This run uses the ASAP7 PDK with modified .lib files. The gates' delay, capacitance and power values were changed, so the results differ from those of the original ASAP7. The other PDK files (.lef, .gds, wire RC) are unchanged.

--- config.mk ---
export PLATFORM = asap7
export DESIGN_NAME = cfg_space_responder
export DESIGN_NICKNAME = d
export VERILOG_FILES = /design/src/rtl/cfg_space_responder_pkg.sv /design/src/rtl/cfg_space_responder_lat_lfsr.sv /design/src/rtl/cfg_space_responder.sv
export SDC_FILE = /design/constraint.sdc
export NUM_CORES = 1
export LEC_CHECK = 0
export BUFFER_PORTS_ARGS = -buffer_cell BUFx2_ASAP7_75t_R
export CELL_PAD_IN_SITES_DETAIL_PLACEMENT = 0
export CELL_PAD_IN_SITES_GLOBAL_PLACEMENT = 1
export CORE_MARGIN = 1
export CORE_UTILIZATION = 45
export CORNER = TC
export CTS_CLUSTER_SIZE = 12
export DETAILED_ROUTE_END_ITERATION = 16
export GPL_TIMING_DRIVEN = 0
export PLACE_DENSITY_LB_ADDON = 0.05
export SYNTH_ARGS = -nofsm -noshare
export SYNTH_HDL_FRONTEND = slang
export SYNTH_SLANG_ARGS = --single-unit
export TC_NLDM_LIB_FILES = /design/modified/asap7sc7p5t_AO_RVT_TT_nldm_211120.lib /design/modified/asap7sc7p5t_INVBUF_RVT_TT_nldm_220122.lib /design/modified/asap7sc7p5t_OA_RVT_TT_nldm_211120.lib /design/modified/asap7sc7p5t_SIMPLE_RVT_TT_nldm_211120.lib /design/modified/asap7sc7p5t_SEQ_RVT_TT_nldm_220123.lib
--- constraint.sdc ---
# times in ps, capacitances in fF
create_clock -name clk -period 437 [get_ports clk]
set_input_delay 21.85 -clock clk [delete_from_list [all_inputs] [get_ports clk]]
set_output_delay 21.85 -clock clk [all_outputs]
set_load 1 [all_outputs]
--- src/rtl/cfg_space_responder_pkg.sv ---
// Shared definitions for the config-space responder: Type-0 header dword
// offsets, FSM state encoding, BAR type nibble, and latency LFSR constants.
package cfg_space_responder_pkg;

    localparam int NUM_BARS    = 6;
    localparam int HDR_DWORDS  = 16;

    localparam logic [3:0] DW_ID         = 4'd0;
    localparam logic [3:0] DW_CMD_STATUS = 4'd1;
    localparam logic [3:0] DW_CLASS      = 4'd2;
    localparam logic [3:0] DW_BAR0       = 4'd4;
    localparam logic [3:0] DW_BAR1       = 4'd5;
    localparam logic [3:0] DW_BAR2       = 4'd6;
    localparam logic [3:0] DW_BAR3       = 4'd7;
    localparam logic [3:0] DW_BAR4       = 4'd8;
    localparam logic [3:0] DW_BAR5       = 4'd9;

    // Status half of dword1 is constant: capabilities-list bit only.
    localparam logic [15:0] STATUS_RO = 16'h0010;
    // Only command bits [10:0] are implemented.
    localparam logic [15:0] CMD_WMASK = 16'h07FF;

    // 32-bit, non-prefetchable memory BAR.
    localparam logic [3:0] BAR_TYPE_MEM32 = 4'b0000;

    localparam logic [15:0] LFSR_SEED = 16'hACE1;
    localparam logic [15:0] LFSR_TAPS = 16'hB400;

    typedef enum logic [1:0] {
        ST_IDLE  = 2'd0,
        ST_COUNT = 2'd1,
        ST_DONE  = 2'd2
    } cfg_state_t;

    // Expand per-byte enables into a per-bit mask.
    function automatic logic [31:0] lane_mask(input logic [3:0] be);
        return {{8{be[3]}}, {8{be[2]}}, {8{be[1]}}, {8{be[0]}}};
    endfunction

endpackage

--- src/rtl/cfg_space_responder_lat_lfsr.sv ---
// 16-bit Galois LFSR used to jitter the responder's completion latency.
// Only compiled when CFG_RESP_RANDOM_LATENCY_EN is defined; the default
// build carries no LFSR logic at all.
`ifdef CFG_RESP_RANDOM_LATENCY_EN
module cfg_lat_lfsr
    import cfg_space_responder_pkg::*;
(
    input  logic        clk,
    input  logic        rst,
    input  logic        en,
    input  logic [15:0] seed,
    output logic [15:0] state
);

    // Load the seed on reset, otherwise shift right and fold taps in when a one falls out
    always_ff @(posedge clk) begin
        if (rst) begin
            state <= seed;
        end else if (en) begin
            state <= state[0] ? ((state >> 1) ^ LFSR_TAPS) : (state >> 1);
        end
    end

endmodule
`endif

--- src/rtl/cfg_space_responder.sv ---
// Responder for the PCIe core CFG management port. Answers dword reads and
// writes of a Type-0 header (dwords 0-15) with BAR size masks so BAR probing
// works. READ_LATENCY must be at least 1.
// Optional feature: define CFG_RESP_RANDOM_LATENCY_EN to add 0-7 extra
// cycles of latency per access, drawn from a free-running LFSR.
module cfg_space_responder
    import cfg_space_responder_pkg::*;
#(
    parameter int          READ_LATENCY = 3,
    parameter logic [15:0] VENDOR_ID    = 16'h10EE,
    parameter logic [15:0] DEVICE_ID    = 16'h0007,
    parameter logic [31:0] CLASS_REV    = 32'h05800000,
    parameter logic [31:0] BAR0_MASK    = 32'hFFFFF000,
    parameter logic [31:0] BAR1_MASK    = 32'h00000000,
    parameter logic [31:0] BAR2_MASK    = 32'h00000000,
    parameter logic [31:0] BAR3_MASK    = 32'h00000000,
    parameter logic [31:0] BAR4_MASK    = 32'h00000000,
    parameter logic [31:0] BAR5_MASK    = 32'h00000000
) (
    input  logic        clk,
    input  logic        rst,
    input  logic [9:0]  i_cfg_dwaddr,
    input  logic        i_cfg_rd_en,
    input  logic        i_cfg_wr_en,
    input  logic [31:0] i_cfg_di,
    input  logic [3:0]  i_cfg_byte_en,
    output logic [31:0] o_cfg_do,
    output logic        o_cfg_rd_wr_done,
    output logic [15:0] o_cmd_reg
);

    localparam int CNT_W = $clog2(READ_LATENCY + 8);
    localparam logic [31:0] BAR_MASKS [NUM_BARS] = '{
        BAR0_MASK, BAR1_MASK, BAR2_MASK, BAR3_MASK, BAR4_MASK, BAR5_MASK
    };

    cfg_state_t         state;
    logic [CNT_W-1:0]   cnt;
    logic [9:0]         lat_addr;
    logic [31:0]        lat_di;
    logic [3:0]         lat_be;
    logic               lat_wr;
    logic [15:0]        cmd;
    logic [15:0]        cmd_post;
    logic [31:0]        be_bits;
    logic [31:0]        bar_post [NUM_BARS];
    logic [31:0]        rd_data;
    logic               complete;
    logic [2:0]         extra_lat;

`ifdef CFG_RESP_RANDOM_LATENCY_EN
    logic [15:0] lfsr_state;

    cfg_lat_lfsr u_lat_lfsr (
        .clk   (clk),
        .rst   (rst),
        .en    (1'b1),
        .seed  (LFSR_SEED),
        .state (lfsr_state)
    );

    assign extra_lat = lfsr_state[2:0];
`else
    assign extra_lat = 3'd0;
`endif

    assign complete  = (state == ST_COUNT) && (cnt == '0);
    assign be_bits   = lane_mask(lat_be);
    assign o_cmd_reg = cmd;

    // Command register value after the latched access, used for both commit and read-back
    always_comb begin
        cmd_post = cmd;
        if (lat_wr && (lat_addr == {6'd0, DW_CMD_STATUS})) begin
            cmd_post = (lat_di[15:0] & CMD_WMASK & be_bits[15:0])
                     | (cmd & ~(CMD_WMASK & be_bits[15:0]));
        end
    end

    // Each BAR keeps only its writable bits above the type nibble; unimplemented BARs stay zero
    for (genvar n = 0; n < NUM_BARS; n++) begin : g_bar
        localparam logic [31:0] WMASK = BAR_MASKS[n] & 32'hFFFFFFF0;

        logic [31:4] bar_q;
        logic [31:4] bar_next;
        logic        hit;

        assign hit      = lat_wr && (lat_addr == ({6'd0, DW_BAR0} + 10'(n)));
        assign bar_next = hit ? ((lat_di[31:4] & WMASK[31:4] & be_bits[31:4])
                              | (bar_q & ~(WMASK[31:4] & be_bits[31:4])))
                              : bar_q;
        assign bar_post[n] = {bar_next, BAR_TYPE_MEM32};

        // Commit this BAR's masked write when the access completes
        always_ff @(posedge clk) begin
            if (rst) begin
                bar_q <= '0;
            end else if (complete) begin
                bar_q <= bar_next;
            end
        end
    end

    // Read mux over post-write values so a combined read/write returns the new contents
    always_comb begin
        rd_data = '0;
        if (lat_addr < 10'(HDR_DWORDS)) begin
            case (lat_addr[3:0])
                DW_ID:         rd_data = {DEVICE_ID, VENDOR_ID};
                DW_CMD_STATUS: rd_data = {STATUS_RO, cmd_post};
                DW_CLASS:      rd_data = CLASS_REV;
                DW_BAR0:       rd_data = bar_post[0];
                DW_BAR1:       rd_data = bar_post[1];
                DW_BAR2:       rd_data = bar_post[2];
                DW_BAR3:       rd_data = bar_post[3];
                DW_BAR4:       rd_data = bar_post[4];
                DW_BAR5:       rd_data = bar_post[5];
                default:       rd_data = '0;
            endcase
        end
    end

    // Request handshake: accept, count down the latency, complete, then wait for release
    always_ff @(posedge clk) begin
        if (rst) begin
            state            <= ST_IDLE;
            cnt              <= '0;
            lat_addr         <= '0;
            lat_di           <= '0;
            lat_be           <= '0;
            lat_wr           <= 1'b0;
            cmd              <= '0;
            o_cfg_do         <= '0;
            o_cfg_rd_wr_done <= 1'b0;
        end else begin
            case (state)
                ST_IDLE: begin
                    if (i_cfg_rd_en || i_cfg_wr_en) begin
                        lat_addr <= i_cfg_dwaddr;
                        lat_di   <= i_cfg_di;
                        lat_be   <= i_cfg_byte_en;
                        lat_wr   <= i_cfg_wr_en;
                        cnt      <= CNT_W'(READ_LATENCY - 1) + CNT_W'(extra_lat);
                        state    <= ST_COUNT;
                    end
                end
                ST_COUNT: begin
                    if (cnt == '0) begin
                        cmd              <= cmd_post;
                        o_cfg_do         <= rd_data;
                        o_cfg_rd_wr_done <= 1'b1;
                        state            <= ST_DONE;
                    end else begin
                        cnt <= cnt - 1'b1;
                    end
                end
                ST_DONE: begin
                    if (!i_cfg_rd_en && !i_cfg_wr_en) begin
                        o_cfg_rd_wr_done <= 1'b0;
                        state            <= ST_IDLE;
                    end
                end
                default: begin
                    state <= ST_IDLE;
                end
            endcase
        end
    end

endmodule

--- asap7_excerpts/config.mk ---
# Excerpt of asap7/config.mk
# A value set with ?= is a default, which the design's own settings replace.
export DONT_USE_CELLS          = *x1p*_ASAP7* *xp*_ASAP7*
export DONT_USE_CELLS          += SDF* ICG*
export IO_PLACER_H             ?= M4
export IO_PLACER_V             ?= M5
export MIN_ROUTING_LAYER       ?= M2
export MIN_CLK_ROUTING_LAYER   ?= M4
export MAX_ROUTING_LAYER       ?= M7
--- asap7_excerpts/tech.lef ---
# Excerpt of asap7/lef/asap7_tech_1x_201209.lef
LAYER M2
  TYPE ROUTING ;
  DIRECTION HORIZONTAL ;
  WIDTH 0.018 ;
  PITCH 0.045 0.036 ;
END M2
LAYER M3
  TYPE ROUTING ;
  DIRECTION VERTICAL ;
  PITCH 0.036 ;
  WIDTH 0.018 ;
END M3
LAYER M4
  TYPE ROUTING ;
  DIRECTION HORIZONTAL ;
  PITCH 0.048 ;
  WIDTH 0.024 ;
END M4
LAYER M5
  TYPE ROUTING ;
  DIRECTION VERTICAL ;
  PITCH 0.048 ;
  WIDTH 0.024 ;
END M5
LAYER M6
  TYPE ROUTING ;
  DIRECTION HORIZONTAL ;
  PITCH 0.064 ;
  WIDTH 0.032 ;
END M6
LAYER M7
  TYPE ROUTING ;
  DIRECTION VERTICAL ;
  PITCH 0.064 ;
  WIDTH 0.032 ;
  TYPE ROUTING ;
  DIRECTION VERTICAL ;
END M7
# Excerpt of asap7/lef/asap7sc7p5t_28_R_1x_220121a.lef
SITE asap7sc7p5t
  CLASS CORE ;
  SIZE 0.054 BY 0.270 ;
END asap7sc7p5t
--- asap7_excerpts/setRC.tcl ---
# Excerpt of asap7/setRC.tcl
# Resistance in kohm and capacitance in fF, per um of wire. Final timing uses extracted values instead.
set_layer_rc -layer M2 -resistance 4.62311E-02 -capacitance 1.84542E-01
set_layer_rc -layer M3 -resistance 3.63251E-02 -capacitance 1.53955E-01
set_layer_rc -layer M4 -resistance 2.03083E-02 -capacitance 1.89434E-01
set_layer_rc -layer M5 -resistance 1.93005E-02 -capacitance 1.71593E-01
set_layer_rc -layer M6 -resistance 1.18619E-02 -capacitance 1.76146E-01
set_layer_rc -layer M7 -resistance 1.25311E-02 -capacitance 1.47030E-01
set_wire_rc -signal -resistance 3.23151E-02 -capacitance 1.73323E-01
set_wire_rc -clock -resistance 5.13971E-02 -capacitance 1.44549E-01
--- asap7_excerpts/modified/cells.lib ---
/* modified .lib (not the original values) */
/* Excerpt of the modified library that the flow read. It holds, for a selection of cell families,
   the type with the most total area after synthesis of the first run. It also covers part of the
   worst setup path after synthesis of the first run. Delay tables are given for some arcs of that
   path, cut to the rows and columns near its slews and loads. Where several tables fit an arc's
   edges, the slowest sets its delay; tables that set no delay on this path are left out. The other
   tables are samples, cut to their first index points. Units and nominal conditions, the same in
   each file, are given once. Other cells, attributes and tables are omitted. */
/* /design/modified/asap7sc7p5t_AO_RVT_TT_nldm_211120.lib (modified) */
library (asap7sc7p5t_AO_RVT_TT_nldm_211120) {
  delay_model : table_lookup;
  capacitive_load_unit (1,ff);
  leakage_power_unit : "1pW";
  time_unit : "1ps";
  voltage_unit : "1V";
  nom_voltage : 0.7;
  lu_table_template (delay_template_7x7_x1) {
    variable_1 : input_net_transition;
    variable_2 : total_output_net_capacitance;
  }
  cell (AO21x1_ASAP7_75t_R) {
    area : 0.08748;
    leakage_power () {
      value : 134.68;
    }
    pin (Y) {
      direction : output;
      function : "(A1 * A2) + (B)";
      timing () {
        related_pin : "A1";
        timing_sense : positive_unate;
        timing_type : combinational;
        cell_rise (delay_template_7x7_x1) {
          index_1 ("5, 10");
          index_2 ("0.72, 1.44, 2.88");
          values ( \
            "20.5308, 24.5604, 31.8827", \
            "21.895, 25.9227, 33.2383" \
          );
        }
      }
    }
    pin (A1) {
      direction : input;
      capacitance : 0.517103;
      rise_capacitance : 0.517103;
      fall_capacitance : 0.509155;
    }
    pin (A2) {
      direction : input;
      capacitance : 0.530119;
      rise_capacitance : 0.530119;
      fall_capacitance : 0.529737;
    }
    pin (B) {
      direction : input;
      capacitance : 0.530785;
      rise_capacitance : 0.524994;
      fall_capacitance : 0.530785;
    }
  }
}
/* /design/modified/asap7sc7p5t_INVBUF_RVT_TT_nldm_220122.lib (modified) */
library (asap7sc7p5t_INVBUF_RVT_TT_nldm_211120) {
  lu_table_template (delay_template_7x7_x1) {
    variable_1 : input_net_transition;
    variable_2 : total_output_net_capacitance;
  }
  cell (BUFx2_ASAP7_75t_R) {
    area : 0.0729;
    leakage_power () {
      value : 236.017;
    }
    pin (Y) {
      direction : output;
      function : "A";
    }
    pin (A) {
      direction : input;
      capacitance : 0.438109;
      rise_capacitance : 0.438109;
      fall_capacitance : 0.438069;
    }
  }
  cell (BUFx4f_ASAP7_75t_R) {
    area : 0.11664;
    pin (Y) {
      direction : output;
      function : "A";
      timing () {
        related_pin : "A";
        timing_sense : positive_unate;
        timing_type : combinational;
        cell_fall (delay_template_7x7_x1) {
          index_1 ("40, 80");
          index_2 ("2.88, 5.76, 11.52, 23.04");
          values ( \
            "36.1438, 40.0312, 46.6109, 58.6649", \
            "46.6949, 50.8519, 57.6311, 69.8212" \
          );
        }
      }
    }
    pin (A) {
      direction : input;
      capacitance : 0.823436;
      rise_capacitance : 0.823436;
      fall_capacitance : 0.823075;
    }
  }
  cell (INVx1_ASAP7_75t_R) {
    area : 0.04374;
    leakage_power () {
      value : 67.018;
    }
    pin (Y) {
      direction : output;
      function : "!A";
      timing () {
        related_pin : "A";
        timing_sense : negative_unate;
        timing_type : combinational;
        cell_rise (delay_template_7x7_x1) {
          index_1 ("5, 10, 20");
          index_2 ("0.72, 1.44");
          values ( \
            "6.76901, 9.64443", \
            "8.52537, 11.3836", \
            "11.3613, 14.9632" \
          );
        }
      }
    }
    pin (A) {
      direction : input;
      capacitance : 0.607529;
      rise_capacitance : 0.607529;
      fall_capacitance : 0.607254;
    }
  }
}
/* /design/modified/asap7sc7p5t_OA_RVT_TT_nldm_211120.lib (modified) */
library (asap7sc7p5t_OA_RVT_TT_nldm_211120) {
  lu_table_template (delay_template_7x7_x1) {
    variable_1 : input_net_transition;
    variable_2 : total_output_net_capacitance;
  }
  power_lut_template (power_template_7x7_x1) {
    variable_1 : input_transition_time;
    variable_2 : total_output_net_capacitance;
  }
  cell (OA211x2_ASAP7_75t_R) {
    area : 0.11664;
    leakage_power () {
      value : 147.355;
    }
    pin (Y) {
      direction : output;
      function : "(A1 * B * C) + (A2 * B * C)";
      timing () {
        related_pin : "B";
        timing_sense : positive_unate;
        timing_type : combinational;
        when : "(A1 * !A2 * C)";
        cell_rise (delay_template_7x7_x1) {
          index_1 ("10, 20");
          index_2 ("1.44, 2.88");
          values ( \
            "43.929, 50.3905", \
            "47.6602, 54.1186" \
          );
        }
      }
      internal_power () {
        related_pin : "C";
        when : "(!A1 * A2 * B)";
        rise_power (power_template_7x7_x1) {
          index_1 ("5, 10, 20");
          index_2 ("1.44, 2.88, 5.76");
          values ( \
            "0.220766, 0.228017, 0.237282", \
            "0.218453, 0.225868, 0.23577", \
            "0.216807, 0.223653, 0.232959" \
          );
        }
      }
    }
    pin (A1) {
      direction : input;
      capacitance : 0.566187;
      rise_capacitance : 0.560423;
      fall_capacitance : 0.566187;
    }
    pin (A2) {
      direction : input;
      capacitance : 0.599613;
      rise_capacitance : 0.599315;
      fall_capacitance : 0.599613;
    }
    pin (B) {
      direction : input;
      capacitance : 0.456822;
      rise_capacitance : 0.456822;
      fall_capacitance : 0.449557;
    }
    pin (C) {
      direction : input;
      capacitance : 0.469167;
      rise_capacitance : 0.469167;
      fall_capacitance : 0.459193;
    }
  }
}
/* /design/modified/asap7sc7p5t_SIMPLE_RVT_TT_nldm_211120.lib (modified) */
library (asap7sc7p5t_SIMPLE_RVT_TT_nldm_211120) {
  lu_table_template (delay_template_7x7_x1) {
    variable_1 : input_net_transition;
    variable_2 : total_output_net_capacitance;
  }
  power_lut_template (power_template_7x7_x1) {
    variable_1 : input_transition_time;
    variable_2 : total_output_net_capacitance;
  }
  cell (AND3x1_ASAP7_75t_R) {
    area : 0.08748;
    leakage_power () {
      value : 116.882;
    }
    pin (Y) {
      direction : output;
      function : "(A * B * C)";
    }
    pin (A) {
      direction : input;
      capacitance : 0.548472;
      rise_capacitance : 0.547865;
      fall_capacitance : 0.548472;
    }
    pin (B) {
      direction : input;
      capacitance : 0.514304;
      rise_capacitance : 0.514304;
      fall_capacitance : 0.503224;
    }
    pin (C) {
      direction : input;
      capacitance : 0.51363;
      rise_capacitance : 0.51363;
      fall_capacitance : 0.501528;
    }
  }
  cell (AND4x1_ASAP7_75t_R) {
    area : 0.10206;
    pin (Y) {
      direction : output;
      function : "(A * B * C * D)";
      timing () {
        related_pin : "C";
        timing_sense : positive_unate;
        timing_type : combinational;
        cell_rise (delay_template_7x7_x1) {
          index_1 ("20, 40, 80");
          index_2 ("1.44, 2.88, 5.76");
          values ( \
            "31.424, 37.4917, 48.176", \
            "34.3654, 40.4642, 51.1885", \
            "38.9038, 45.1615, 56.1027" \
          );
        }
      }
    }
    pin (A) {
      direction : input;
      capacitance : 0.552997;
      rise_capacitance : 0.551921;
      fall_capacitance : 0.552997;
    }
    pin (B) {
      direction : input;
      capacitance : 0.513845;
      rise_capacitance : 0.513845;
      fall_capacitance : 0.503287;
    }
    pin (C) {
      direction : input;
      capacitance : 0.510853;
      rise_capacitance : 0.510853;
      fall_capacitance : 0.498564;
    }
    pin (D) {
      direction : input;
      capacitance : 0.528034;
      rise_capacitance : 0.528034;
      fall_capacitance : 0.515966;
    }
  }
  cell (NAND2x1_ASAP7_75t_R) {
    area : 0.08748;
    leakage_power () {
      value : 124.993;
    }
    pin (Y) {
      direction : output;
      function : "(!A) + (!B)";
      internal_power () {
        related_pin : "B";
        rise_power (power_template_7x7_x1) {
          index_1 ("5, 10");
          index_2 ("0.72, 1.44, 2.88");
          values ( \
            "0.219101, 0.227817, 0.234876", \
            "0.210482, 0.21731, 0.225209" \
          );
        }
      }
    }
    pin (A) {
      direction : input;
      capacitance : 1.11891;
      rise_capacitance : 1.11891;
      fall_capacitance : 1.07799;
    }
    pin (B) {
      direction : input;
      capacitance : 1.11907;
      rise_capacitance : 1.11739;
      fall_capacitance : 1.11907;
    }
  }
  cell (NAND3x1_ASAP7_75t_R) {
    area : 0.16038;
    pin (Y) {
      direction : output;
      function : "(!A) + (!B) + (!C)";
      timing () {
        related_pin : "A";
        timing_sense : negative_unate;
        timing_type : combinational;
        cell_fall (delay_template_7x7_x1) {
          index_1 ("5, 10, 20");
          index_2 ("5.76, 11.52");
          values ( \
            "21.8691, 38.4226", \
            "23.4175, 40.0198", \
            "26.6079, 43.17" \
          );
        }
      }
    }
    pin (A) {
      direction : input;
      capacitance : 1.46175;
      rise_capacitance : 1.46051;
      fall_capacitance : 1.46175;
    }
    pin (B) {
      direction : input;
      capacitance : 1.42417;
      rise_capacitance : 1.42417;
      fall_capacitance : 1.3641;
    }
    pin (C) {
      direction : input;
      capacitance : 1.36504;
      rise_capacitance : 1.36504;
      fall_capacitance : 1.2993;
    }
  }
  cell (NOR2x1_ASAP7_75t_R) {
    area : 0.08748;
    leakage_power () {
      value : 97.6547;
    }
    pin (Y) {
      direction : output;
      function : "(!A * !B)";
      timing () {
        related_pin : "A";
        timing_sense : negative_unate;
        timing_type : combinational;
        cell_rise (delay_template_7x7_x1) {
          index_1 ("5, 10, 20");
          index_2 ("0.72, 1.44");
          values ( \
            "8.16661, 10.6354", \
            "9.48967, 11.9779", \
            "11.5903, 14.3591" \
          );
        }
      }
    }
    pin (A) {
      direction : input;
      capacitance : 0.971319;
      rise_capacitance : 0.934831;
      fall_capacitance : 0.971319;
    }
    pin (B) {
      direction : input;
      capacitance : 0.986665;
      rise_capacitance : 0.986665;
      fall_capacitance : 0.984269;
    }
  }
  cell (OR3x1_ASAP7_75t_R) {
    area : 0.08748;
    leakage_power () {
      value : 138.301;
    }
    pin (Y) {
      direction : output;
      function : "(A) + (B) + (C)";
      timing () {
        related_pin : "A";
        timing_sense : positive_unate;
        timing_type : combinational;
        cell_rise (delay_template_7x7_x1) {
          index_1 ("5, 10");
          index_2 ("0.72, 1.44");
          values ( \
            "15.6995, 19.3107", \
            "17.6769, 21.2812" \
          );
        }
      }
    }
    pin (A) {
      direction : input;
      capacitance : 0.627;
      rise_capacitance : 0.627;
      fall_capacitance : 0.624777;
    }
    pin (B) {
      direction : input;
      capacitance : 0.586246;
      rise_capacitance : 0.574248;
      fall_capacitance : 0.586246;
    }
    pin (C) {
      direction : input;
      capacitance : 0.586549;
      rise_capacitance : 0.573431;
      fall_capacitance : 0.586549;
    }
  }
  cell (TIELOx1_ASAP7_75t_R) {
    area : 0.04374;
    leakage_power () {
      value : 2.71517;
    }
    pin (L) {
      direction : output;
      function : "0";
    }
  }
}
/* /design/modified/asap7sc7p5t_SEQ_RVT_TT_nldm_220123.lib (modified) */
library (asap7sc7p5t_SEQ_RVT_TT_nldm_220123) {
  lu_table_template (delay_template_7x7) {
    variable_1 : input_net_transition;
    variable_2 : total_output_net_capacitance;
  }
  power_lut_template (passive_power_template_7x1) {
    variable_1 : input_transition_time;
  }
  cell (DFFHQNx1_ASAP7_75t_R) {
    area : 0.2916;
    leakage_power () {
      value : 229.737;
    }
    pin (QN) {
      direction : output;
      function : "IQN";
      timing () {
        related_pin : "CLK";
        timing_sense : non_unate;
        timing_type : rising_edge;
        cell_rise (delay_template_7x7) {
          index_1 ("5, 10");
          index_2 ("1.44, 2.88, 5.76");
          values ( \
            "81.2608, 93.721, 114.614", \
            "83.9788, 96.4416, 117.332" \
          );
        }
      }
    }
    pin (CLK) {
      direction : input;
      capacitance : 0.541199;
      rise_capacitance : 0.540892;
      fall_capacitance : 0.541199;
      internal_power () {
        when : "(!D * !QN)";
        fall_power (passive_power_template_7x1) {
          index_1 ("5, 10");
          values ( \
            "0.59679, 0.593221" \
          );
        }
      }
    }
    pin (D) {
      direction : input;
      capacitance : 0.637057;
      rise_capacitance : 0.637057;
      fall_capacitance : 0.633505;
    }
    ff (IQN,IQNN) {
      clocked_on : "CLK";
      next_state : "!D";
    }
  }
}
Results with the modified .lib:
### Cells and area after synthesis of the first run, for the excerpt's cell types

Cells by type:

| library cell | count | area of all instances (um2) |
|---|---|---|
| DFFHQNx1 | 115 | 33.534 |
| OA211x2 | 72 | 8.398 |
| NAND2x1 | 69 | 6.036 |
| AO21x1 | 35 | 3.062 |
| INVx1 | 70 | 3.062 |
| BUFx2 | 30 | 2.187 |
| AND3x1 | 22 | 1.925 |
| NOR2x1 | 18 | 1.575 |
| OR3x1 | 17 | 1.487 |
| AND4x1 | 9 | 0.919 |
| BUFx4f | 3 | 0.350 |
| NAND3x1 | 2 | 0.321 |
| TIELOx1 | 1 | 0.044 |
| types not in the excerpt (15) | 108 | 12.451 |
| total | 571 | 75.349 |

### Cell delays on the worst setup path before layout of the first run

OpenSTA, ideal clock, no wires.

| start of the path | value |
|---|---|
| path type | register to register |
| launch clock arrival | 0.0 ps |

Arcs:

| library cell | pins | edges | input slew (ps) | load (fF) | cell delay (ps) | output arrival (ps) |
|---|---|---|---|---|---|---|
| DFFHQNx1 | CLK to QN | rise to rise | 0.0 | 4.32 | 101.5 | 101.5 |
| AND4x1 | C to Y | rise to rise | 76.9 | 1.76 | 40.0 | 141.4 |
| AND3x1 | C to Y | rise to rise | 21.6 | 0.99 | 24.0 | 165.5 |
| BUFx6f | A to Y | rise to rise | 13.9 | 4.86 | 24.0 | 189.5 |
| NAND3x1 | A to Y | rise to fall | 14.3 | 7.54 | 29.9 | 219.4 |
| BUFx4f | A to Y | fall to fall | 56.2 | 7.04 | 45.9 | 265.3 |
| NAND2x1 | B to Y | fall to rise | 22.2 | 0.46 | 12.9 | 278.1 |
| OA211x2 | B to Y | rise to rise | 19.8 | 0.64 | 44.0 | 322.1 |

| at the end point | value |
|---|---|
| arrival | 322.1 ps |
| required time | 403.7 ps |
| path slack | 81.6 ps |

Results with the modified .lib:
==> results of run 1 <==
## worst min-delay path, cell delays in order
cell,delay [ps]
BUFx2,18
BUFx2,21
BUFx2,21
OA211x2,47
## metrics by stage
stage	cells	utilization [%]	hold slack (ps)
floorplan	576	-	29.0
global placement	760	51.8	60.7
detailed placement	760	51.8	61.4
CTS	883	58.7	0.133
global route	885	58.8	4.42
finish	885	58.8	11.7
## area by class of cell
cell class	count	share of cell area, %
Tie cell	6	0.272
Clock inverter	12	0.999
Tap cell	94	2.85
Multi-Input combinational cell	335	35.5
Timing Repair Buffer	183	13.8
Clock buffer	20	3.86
Sequential cell	115	34.8
Inverter	70	3.18
Buffer	50	4.66
## logic make-up (layout without fill, tap and decap cells)
kind of cell	count (synthesis)	count (layout)	synth area share, %
compound gates	171	171	25.3
buf+inv	120	335	10.0
flops	115	115	44.5
other cells	1	6	0.0580
simple gates	164	164	20.2
## per-layer routing
layer	up-vias	track usage, %
M7	-	0
M6	0	0
M5	0	2.87
M4	65	3.09
M3	303	17.5
M2	3048	21.9
M1	2350	-
## cell usage in the layout, fill, tap and decap left out
master	Yosys	routed
AND2x2	9	9
AND3x1	22	22
AND4x1	9	9
AND5x1	3	3
AND5x2	1	1
AO21x1	35	35
AOI211x1	4	4
AOI21x1	4	4
BUFx10	0	16
BUFx12f	1	1
BUFx2	30	213
BUFx3	11	11
BUFx4	0	1
BUFx4f	3	3
BUFx5	0	3
BUFx6f	5	5
DFFHQNx1	115	115
INVx1	70	70
INVx2	0	2
INVx3	0	4
INVx4	0	4
INVx5	0	2
NAND2x1	69	69
NAND3x1	2	2
NAND3x2	1	1
NOR2x1	18	18
OA211x2	72	72
OA21x2	33	33
OAI21x1	11	11
OAI22x1	12	12
OR2x2	9	9
OR3x1	17	17
OR4x1	3	3
OR5x1	1	1
TIELOx1	1	6
## where the power goes
part           internal [mW]  total [mW]  switching, mW  leakage, nW
Clock                  0.224       0.366          0.142         10.9
Sequential             0.367       0.388         0.0213         25.6
Combinational          0.104       0.197         0.0930         79.8
Total                  0.696       0.952          0.256          116
## worst max-delay path by stage
stage | to | slack, ps
final | o_cmd_reg[7] | 54
after global routing | o_cmd_reg[3] | 42
after CTS | o_cmd_reg[7] | 52
after detailed placement | o_cmd_reg[7] | 50
after global placement | o_cmd_reg[4] | 52
after floorplan | g_bar[0].bar_q[22] | 82
## Yosys cell counts (all sizes together)
master	count	area [sq um]
NAND3	3	0.612
TIELO	1	0.0437
NOR2	18	1.57
OR4	3	0.306
OA21	33	3.37
NAND2	69	6.04
OAI21	11	1.28
OR2	9	0.787
AND4	9	0.919
AOI21	4	0.467
AND2	9	0.787
OA211	72	8.40
OR3	17	1.49
INV	70	3.06
OAI22	12	1.75
BUF	50	4.49
AND5	4	0.642
DFFHQN	115	33.5
AO21	35	3.06
AND3	22	1.92
OR5	1	0.117
AOI211	4	0.700
==> results.py, run 1 <==
metrics = {
    "placement": {
        "place_area_sq_um": 84.9,
        "gp_congestion": 0.540,
        "post-place-ws_ps": 49.9,
        "dpl.hpwl_mm": 1.21,
        "portBuffers": 90,
    },
    "pwr": {
        "leakagePower_nw": 116,
        "max-vdd-ir-drop_mv": 3.17,
        "p_per_area_mw_per_mm2": 9880,
        "finalPower_mw": 0.952,
    },
    "critical_path": {
        "required_ps": 514,
        "path_cells": "AND4x1 -> AND5x2 -> BUFx2 -> NAND2x1 -> OA21x2 -> NOR2x1",
        "cp-end-kind": "register",
        "timing.rr.start": "lat_addr[4]",
        "crit_buf_inv": 1,
        "crit_arrival_ps": 460,
        "r2r_end": "o_cmd_reg[7]",
        "cp_num_cells": 6,
        "cpPeakStageDelay_ps": 92,
        "critical-path-slowest-cell": "DFFHQNx1",
        "cp_top_family": "simple AND/OR/NAND/NOR gates",
        "r2r_cells": 6,
        "ff2ff_setup_slack_ps": 54,
        "crit_path_start_kind": "register",
        "critical_path_class": "reg -> reg",
        "critPathLaunch": "lat_addr[4]",
        "worst-path-max-fanout": 10,
    },
    "drt": {
        "vias": 5766,
        "ant_nets": 0,
        "detail_route.vias_per_cell": 6.52,
        "wl_m3_um": 762,
        "routed.top_layer": "M5",
        "drt_iter0_drc": 126,
        "avgRoutedWirePerCell_um": 1.87,
        "wl_m2_um": 700,
        "drt_wl_total_mm": 1.66,
        "wl_m4_um": 140,
        "route.detailed.drc": 0,
        "drt-pass1-iter-count": 4,
    },
    "layout": {
        "fin_area_sq_um": 96.3,
        "drive_above_1_share_pct": 49.3,
        "fill_cells": 908,
        "areaGrowthSynthToFinish_pct": 27.8,
        "layout.area.seq_sq_um": 33.5,
        "multi_input_area_sq_um": 34.2,
        "antenna_cells": 0,
        "num-nets-final": 828,
        "reg.largest.list": "lat_di (31), o_cfg_do (31), g_bar.bar_q (20)",
    },
    "sta": {
        "slew_violations": 0,
        "rsz0062_at_grt": "false",
        "fin_crit_sh_pct": 87.7,
        "setup_ws_ps": 53.7,
        "fin_crit_ps": 383,
        "tightestPinTransition_ps": 102,
        "setup_viol": 0,
        "fin_tns_setup_ps": 0,
        "hold_viol": 0,
        "clock.fmax_mhz": 2610,
        "slew_headroom_pct": 68.2,
        "finClkSkew_ps": 5.79,
    },
    "run_status": {
        "status": "complete, no violations",
    },
    "yosys": {
        "yosysWarnings": 1,
        "syn_avg_cell_area_sq_um": 0.132,
        "synth.distinct_cells": 28,
        "netlist_instances": 571,
        "syn_area_sq_um": 75.3,
        "ys_seq_area_share_pct": 44.5,
        "synth-seq-cells": 115,
    },
    "flow_run": {
        "cap_violations": 0,
    },
    "clocking": {
        "postCtsSetupBuffers": 0,
        "htree_levels": 4,
        "cts.sinks": 115,
        "worstSkewPairLatency_ps": 98,
        "path_clk_slew_ps": 19,
        "clockBufferDepth": 2,
        "cts_buffers": 17,
        "cts_hold_buf": 91,
        "post_cts_resized": 0,
        "cts_tree": "built",
        "cts_root_buffer": "BUFx4",
    },
    "die": {
        "die-area_sq_um": 223,
        "die_w_um": 14.9,
        "core_sq_um": 164,
        "num_io_pins": 99,
        "die_h_um": 14.9,
        "rows": 47,
        "start_util_pct": 46.0,
    },
    "grt": {
        "grt_pass1_wl_mm": 2.64,
        "overflow": 0,
        "grt_max_degree": 17,
        "grt_pass1_vias": 5443,
        "track_usage_pct": 9.26,
    },
    "worst_hold_path": {
        "min_path_cells": 4,
        "hold_start": "i_cfg_di[29]",
        "min_to": "lat_di[29]",
        "min_path_type": "in -> reg",
    },
}
No activity file was read; power rests on OpenSTA's default activity.
==> run 2, diff against run 1 <==
clock period = 500 ps   (was 437 ps; I/O delays follow)
Results with the modified .lib:
==> run 2 against run 1 <==
Effect of this change: critical path type unchanged; clock skew is 0.56 ps higher; sequential power decreased by 13%; largest power group unchanged; critical endpoint is now o_cfg_do[21]; global-route usage is essentially flat; final cell count shrank 0.34%.
==> results.py, run 2 (synthesis results as in run 1) <==
metrics = {
    "run_status": {
        "status": "complete, no violations",
    },
    "sta": {
        "clock.fmax_mhz": 2600,
        "setup_ws_ps": 115,
        "slew_headroom_pct": 68.6,
        "hold_viol": 0,
        "fin_tns_setup_ps": 0,
        "setup_viol": 0,
        "tightestPinTransition_ps": 100,
        "slew_violations": 0,
        "finClkSkew_ps": 6.35,
        "fin_crit_sh_pct": 77.0,
        "fin_crit_ps": 385,
        "rsz0062_at_grt": "false",
    },
    "clocking": {
        "worstSkewPairLatency_ps": 99,
        "cts_buffers": 17,
        "path_clk_slew_ps": 18,
        "clockBufferDepth": 2,
        "post_cts_resized": 0,
        "postCtsSetupBuffers": 0,
        "cts_tree": "built",
        "htree_levels": 4,
        "cts.sinks": 115,
        "cts_root_buffer": "BUFx4",
    },
    "critical_path": {
        "crit_arrival_ps": 454,
        "timing.rr.start": "lat_addr[4]",
        "ff2ff_setup_slack_ps": 115,
        "path_cells": "AND4x1 -> AND5x1 -> BUFx3 -> NAND3x1 -> BUFx6f -> AO21x1 -> OAI22x1",
        "cpPeakStageDelay_ps": 92,
        "critical_path_class": "reg -> reg",
        "crit_buf_inv": 2,
        "critical-path-slowest-cell": "DFFHQNx1",
        "required_ps": 569,
        "r2r_cells": 7,
        "cp-end-kind": "register",
        "worst-path-max-fanout": 10,
        "cp_top_family": "simple AND/OR/NAND/NOR gates",
        "r2r_end": "o_cfg_do[21]",
        "crit_path_start_kind": "register",
    },
    "layout": {
        "reg.largest.list": "lat_di (31), o_cfg_do (31), g_bar.bar_q (20)",
        "mostFrequentLayoutCells": "BUFx2, DFFHQNx1, OA211x2, INVx1, NAND2x1",
        "fin_cells": 882,
        "drive_above_1_share_pct": 49.1,
        "final_common_cell": "BUFx2",
        "num-nets-final": 825,
        "areaGrowthSynthToFinish_pct": 27.6,
        "antenna_cells": 0,
    },
    "die": {
        "start_util_pct": 46.0,
        "die_w_um": 14.9,
        "core_sq_um": 164,
        "rows": 47,
        "die_h_um": 14.9,
        "num_io_pins": 99,
        "die-area_sq_um": 223,
    },
    "drt": {
        "ant_nets": 0,
        "detail_route.vias_per_cell": 6.53,
        "avgRoutedWirePerCell_um": 1.89,
        "drt_wl_total_mm": 1.67,
        "drt-pass1-iter-count": 4,
        "vias": 5762,
        "route.detailed.drc": 0,
        "drt_iter0_drc": 140,
    },
    "worst_hold_path": {
        "min_path_type": "in -> reg",
        "hold_start": "i_cfg_rd_en",
        "min_path_cells": 5,
        "min_to": "lat_wr",
    },
    "placement": {
        "post-place-ws_ps": 113,
        "gp_congestion": 0.540,
        "portBuffers": 90,
        "numPlacedInstances": 760,
        "dpl.hpwl_mm": 1.21,
    },
    "grt": {
        "grt_max_degree": 17,
        "grt_pass1_wl_mm": 2.62,
        "overflow": 0,
        "grt_pass1_vias": 5381,
        "track_usage_pct": 9.21,
    },
    "pwr": {
        "p_per_area_mw_per_mm2": 8650,
        "leakagePower_nw": 116,
        "finalPower_mw": 0.832,
        "max-vdd-ir-drop_mv": 2.72,
    },
    "flow_run": {
        "cap_violations": 0,
    },
}
[run 2: cell count changes in the layout (fill, tap and decap cells not counted), sizes merged]
cell and change:
BUF -3
[run 2: cell type report]
class / instances / area [sq um]
fillers: 917 / 67.7
multi-input cells: 335 / 34.2
flip-flops and latches: 115 / 33.5
repair buffers: 180 / 13.1
plain buffers: 50 / 4.49
clock buffers: 20 / 3.72
inverters: 70 / 3.06
well taps: 94 / 2.74
clock inverters: 12 / 0.962
tie cells: 6 / 0.262
[run 2: worst max-delay path by stage]
stage,startpoint,end,slack [ps],cells past startpoint
global placement,lat_addr[4],o_cmd_reg[4],115,6
floorplan,cnt[0],g_bar[0].bar_q[22],145,7
detailed placement,lat_addr[4],o_cmd_reg[7],113,6
CTS,lat_addr[4],o_cmd_reg[7],115,6
finish,lat_addr[4],o_cfg_do[21],115,7
global route,lat_addr[5],o_cmd_reg[3],105,6
[run 2: timing repair]
action,in CTS,in global routing
hold endpoints to repair,46,6
setup endpoints to repair,0,0
hold buffers,84,6
[run 2: where the power goes]
| part | switching (mW) | internal [mW] |
|---|---|---|
| Clock | 0.124 | 0.196 |
| Combinational | 0.0815 | 0.0910 |
| Sequential | 0.0186 | 0.321 |
[run 2: metal layers]
metal	wire (um)	track usage, %
M5	53	2.87
M6	0	0
M7	0	0
M2	707	21.7
M4	141	3.16
M3	763	17.3
[run 2: worst min-delay path: cells and delay by family]
kind                   cells  cell delay, ps
buffers and inverters      3              63
AO/OA/AOI/OAI              2              35
[run 2: stage by stage]
step           instance area (sq um)  hold slack, ps  utilization [%]
6_report                        96.1            4.16             58.7
5_1_grt                         96.1           0.140             58.7
4_1_cts                         95.7          0.0230             58.4
3_5_place_dp                    84.9            64.5             51.8
3_3_place_gp                    84.9            63.9             51.8
2_1_floorplan                   75.6            32.1                -
==> run 3, diff against run 2 <==
clock period = 395 ps   (was 500 ps; I/O delays follow)
Results with the modified .lib:
==> run 3 against run 2 <==
Effect of this change: register-to-register slack got worse by 100 ps; fmax rose by 0.15%; die area did not move; worst hold slack improved by 5.3 ps; total power grew 27%; design area is 0.21% higher; critical path depth is the same; global-route usage grew 0.059 points; final cell count grew 0.23%; non-clock buffer count up 2; via count decreased by 0.14%; first-iteration DRC count decreased by 5.0%; largest power group unchanged.
==> results.py, run 3 (synthesis results as in run 1) <==
metrics = {
    "sta": {
        "rsz0062_at_grt": "false",
        "fin_tns_setup_ps": 0,
        "fin_crit_sh_pct": 97.3,
        "finClkSkew_ps": 5.92,
        "hold_viol": 0,
        "setup_viol": 0,
        "fin_crit_ps": 384,
        "tightestPinTransition_ps": 101,
        "clock.fmax_mhz": 2600,
        "setup_ws_ps": 10.7,
        "slew_headroom_pct": 68.5,
        "slew_violations": 0,
    },
    "die": {
        "num_io_pins": 99,
        "start_util_pct": 46.0,
        "die_h_um": 14.9,
        "core_sq_um": 164,
        "die_w_um": 14.9,
        "rows": 47,
        "die-area_sq_um": 223,
    },
    "pwr": {
        "p_seq_share_pct": 40.8,
        "finalPower_mw": 1.05,
        "power_switching_mw": 0.283,
        "comb_power_share_pct": 20.8,
        "swShare_pct": 26.9,
        "internal_power_mw": 0.770,
        "max-vdd-ir-drop_mv": 3.49,
        "power_frac_clock_pct": 38.5,
        "p_per_area_mw_per_mm2": 10900,
        "leakagePower_nw": 116,
    },
    "clocking": {
        "cts_root_buffer": "BUFx4",
        "postCtsSetupBuffers": 0,
        "cts_buffers": 17,
        "clockBufferDepth": 2,
        "worstSkewPairLatency_ps": 98,
        "path_clk_slew_ps": 19,
        "cts.sinks": 115,
        "htree_levels": 4,
        "cts_tree": "built",
    },
    "grt": {
        "grt_pass1_wl_mm": 2.64,
        "overflow": 0,
        "grt_pass1_vias": 5455,
        "grt_max_degree": 17,
        "track_usage_pct": 9.27,
    },
    "layout": {
        "utilization_pct": 58.8,
        "areaGrowthSynthToFinish_pct": 27.8,
        "antenna_cells": 0,
        "final_common_cell": "BUFx2",
        "num-nets-final": 827,
        "fin_area_sq_um": 96.3,
        "mostFrequentLayoutCells": "BUFx2, DFFHQNx1, OA211x2, INVx1, NAND2x1",
        "reg.largest.list": "lat_di (31), o_cfg_do (31), g_bar.bar_q (20)",
        "drive_above_1_share_pct": 49.4,
    },
    "worst_hold_path": {
        "min_path_cells": 4,
        "min_path_type": "in -> reg",
        "min_to": "lat_be[1]",
        "hold_start": "i_cfg_byte_en[1]",
    },
    "placement": {
        "post-place-ws_ps": 7.86,
        "dpl.hpwl_mm": 1.21,
        "portBuffers": 90,
        "place_area_sq_um": 84.9,
        "gp_congestion": 0.540,
    },
    "drt": {
        "drt_iter0_drc": 133,
        "route.detailed.drc": 0,
        "routed.top_layer": "M5",
        "wl_m3_um": 755,
        "ant_nets": 0,
        "drt-pass1-iter-count": 4,
        "avgRoutedWirePerCell_um": 1.87,
        "vias": 5754,
        "drt_wl_total_mm": 1.65,
        "detail_route.vias_per_cell": 6.51,
        "wl_m2_um": 701,
        "wl_m4_um": 138,
    },
    "critical_path": {
        "cp-end-kind": "register",
        "critical_path_class": "reg -> reg",
        "r2r_end": "o_cfg_do[21]",
        "crit_arrival_ps": 453,
        "timing.rr.start": "lat_addr[4]",
        "crit_path_start_kind": "register",
        "r2r_cells": 7,
        "worst-path-max-fanout": 10,
        "ff2ff_setup_slack_ps": 11,
        "required_ps": 464,
    },
    "run_status": {
        "status": "complete, no violations",
    },
    "flow_run": {
        "cap_violations": 0,
    },
}
==> run 3: cell count changes in the layout (fill, tap and decap cells not counted) <==
| cell | previous run | this run |
|---|---|---|
| BUFx2 | 210 | 212 |
| NAND2x1 | 69 | 68 |
| NAND2x2 | 0 | 1 |
==> run 3: cell type report <==
type                    count  area, sq um
inverters                  70         3.06
plain buffers              49         4.42
multi-input cells         335         34.3
clock buffers              20         3.72
fillers                   909         67.5
clock inverters            12        0.962
well taps                  94         2.74
tie cells                   6        0.262
flip-flops and latches    115         33.5
repair buffers            183         13.3
==> run 3: layer usage <==
metal / vias to the layer above / global-route usage, %
M3: 308 / 17.5
M1: 2348 / -
M2: 3033 / 21.9
M5: 0 / 2.87
M7: - / 0
M6: 0 / 0
M4: 65 / 3.09
==> run 3: how the worst max path moves through the flow <==
stage                start                 end  depth (start not counted)  slack (ps)
2_1_floorplan       cnt[0]  g_bar[0].bar_q[22]                          7          40
3_3_place_gp   lat_addr[4]        o_cmd_reg[4]                          6          10
3_5_place_dp   lat_addr[4]        o_cmd_reg[7]                          6           8
4_1_cts        lat_addr[4]        o_cmd_reg[7]                          6          10
5_1_grt        lat_addr[5]        o_cfg_do[21]                          7         0.6
6_report       lat_addr[4]        o_cfg_do[21]                          7          11
==> run 3: worst max-delay path, cell delays in order (launching register included) <==
cell      delay [ps]
DFFHQNx1          92
AND4x1            53
AND5x1            51
BUFx3             41
NAND3x1           20
BUFx6f            35
AO21x1            35
OAI22x1           25
==> run 3: timing repair <==
item,4_1_cts,5_1_grt
endpoints found under the setup margin,0,1
resized for setup,0,1
endpoints found under the hold margin,54,0
hold buffers,93,0
==> run 3: metrics by stage <==
stage | hold WS (ps) | instances
2_1_floorplan | 26.9 | 576
3_3_place_gp | 58.6 | 760
3_5_place_dp | 59.3 | 760
4_1_cts | 7.25 | 885
5_1_grt | 2.32 | 884
6_report | 9.46 | 884
==> run 3: power by group through the flow <==
stage          logic, mW  clock network (mW)  registers [mW]
5_1_grt            0.229               0.422           0.431
2_1_floorplan      0.163                   0           0.440
6_report           0.219               0.405           0.429
3_5_place_dp       0.201                   0           0.443
3_3_place_gp       0.200                   0           0.443
4_1_cts            0.219               0.409           0.430
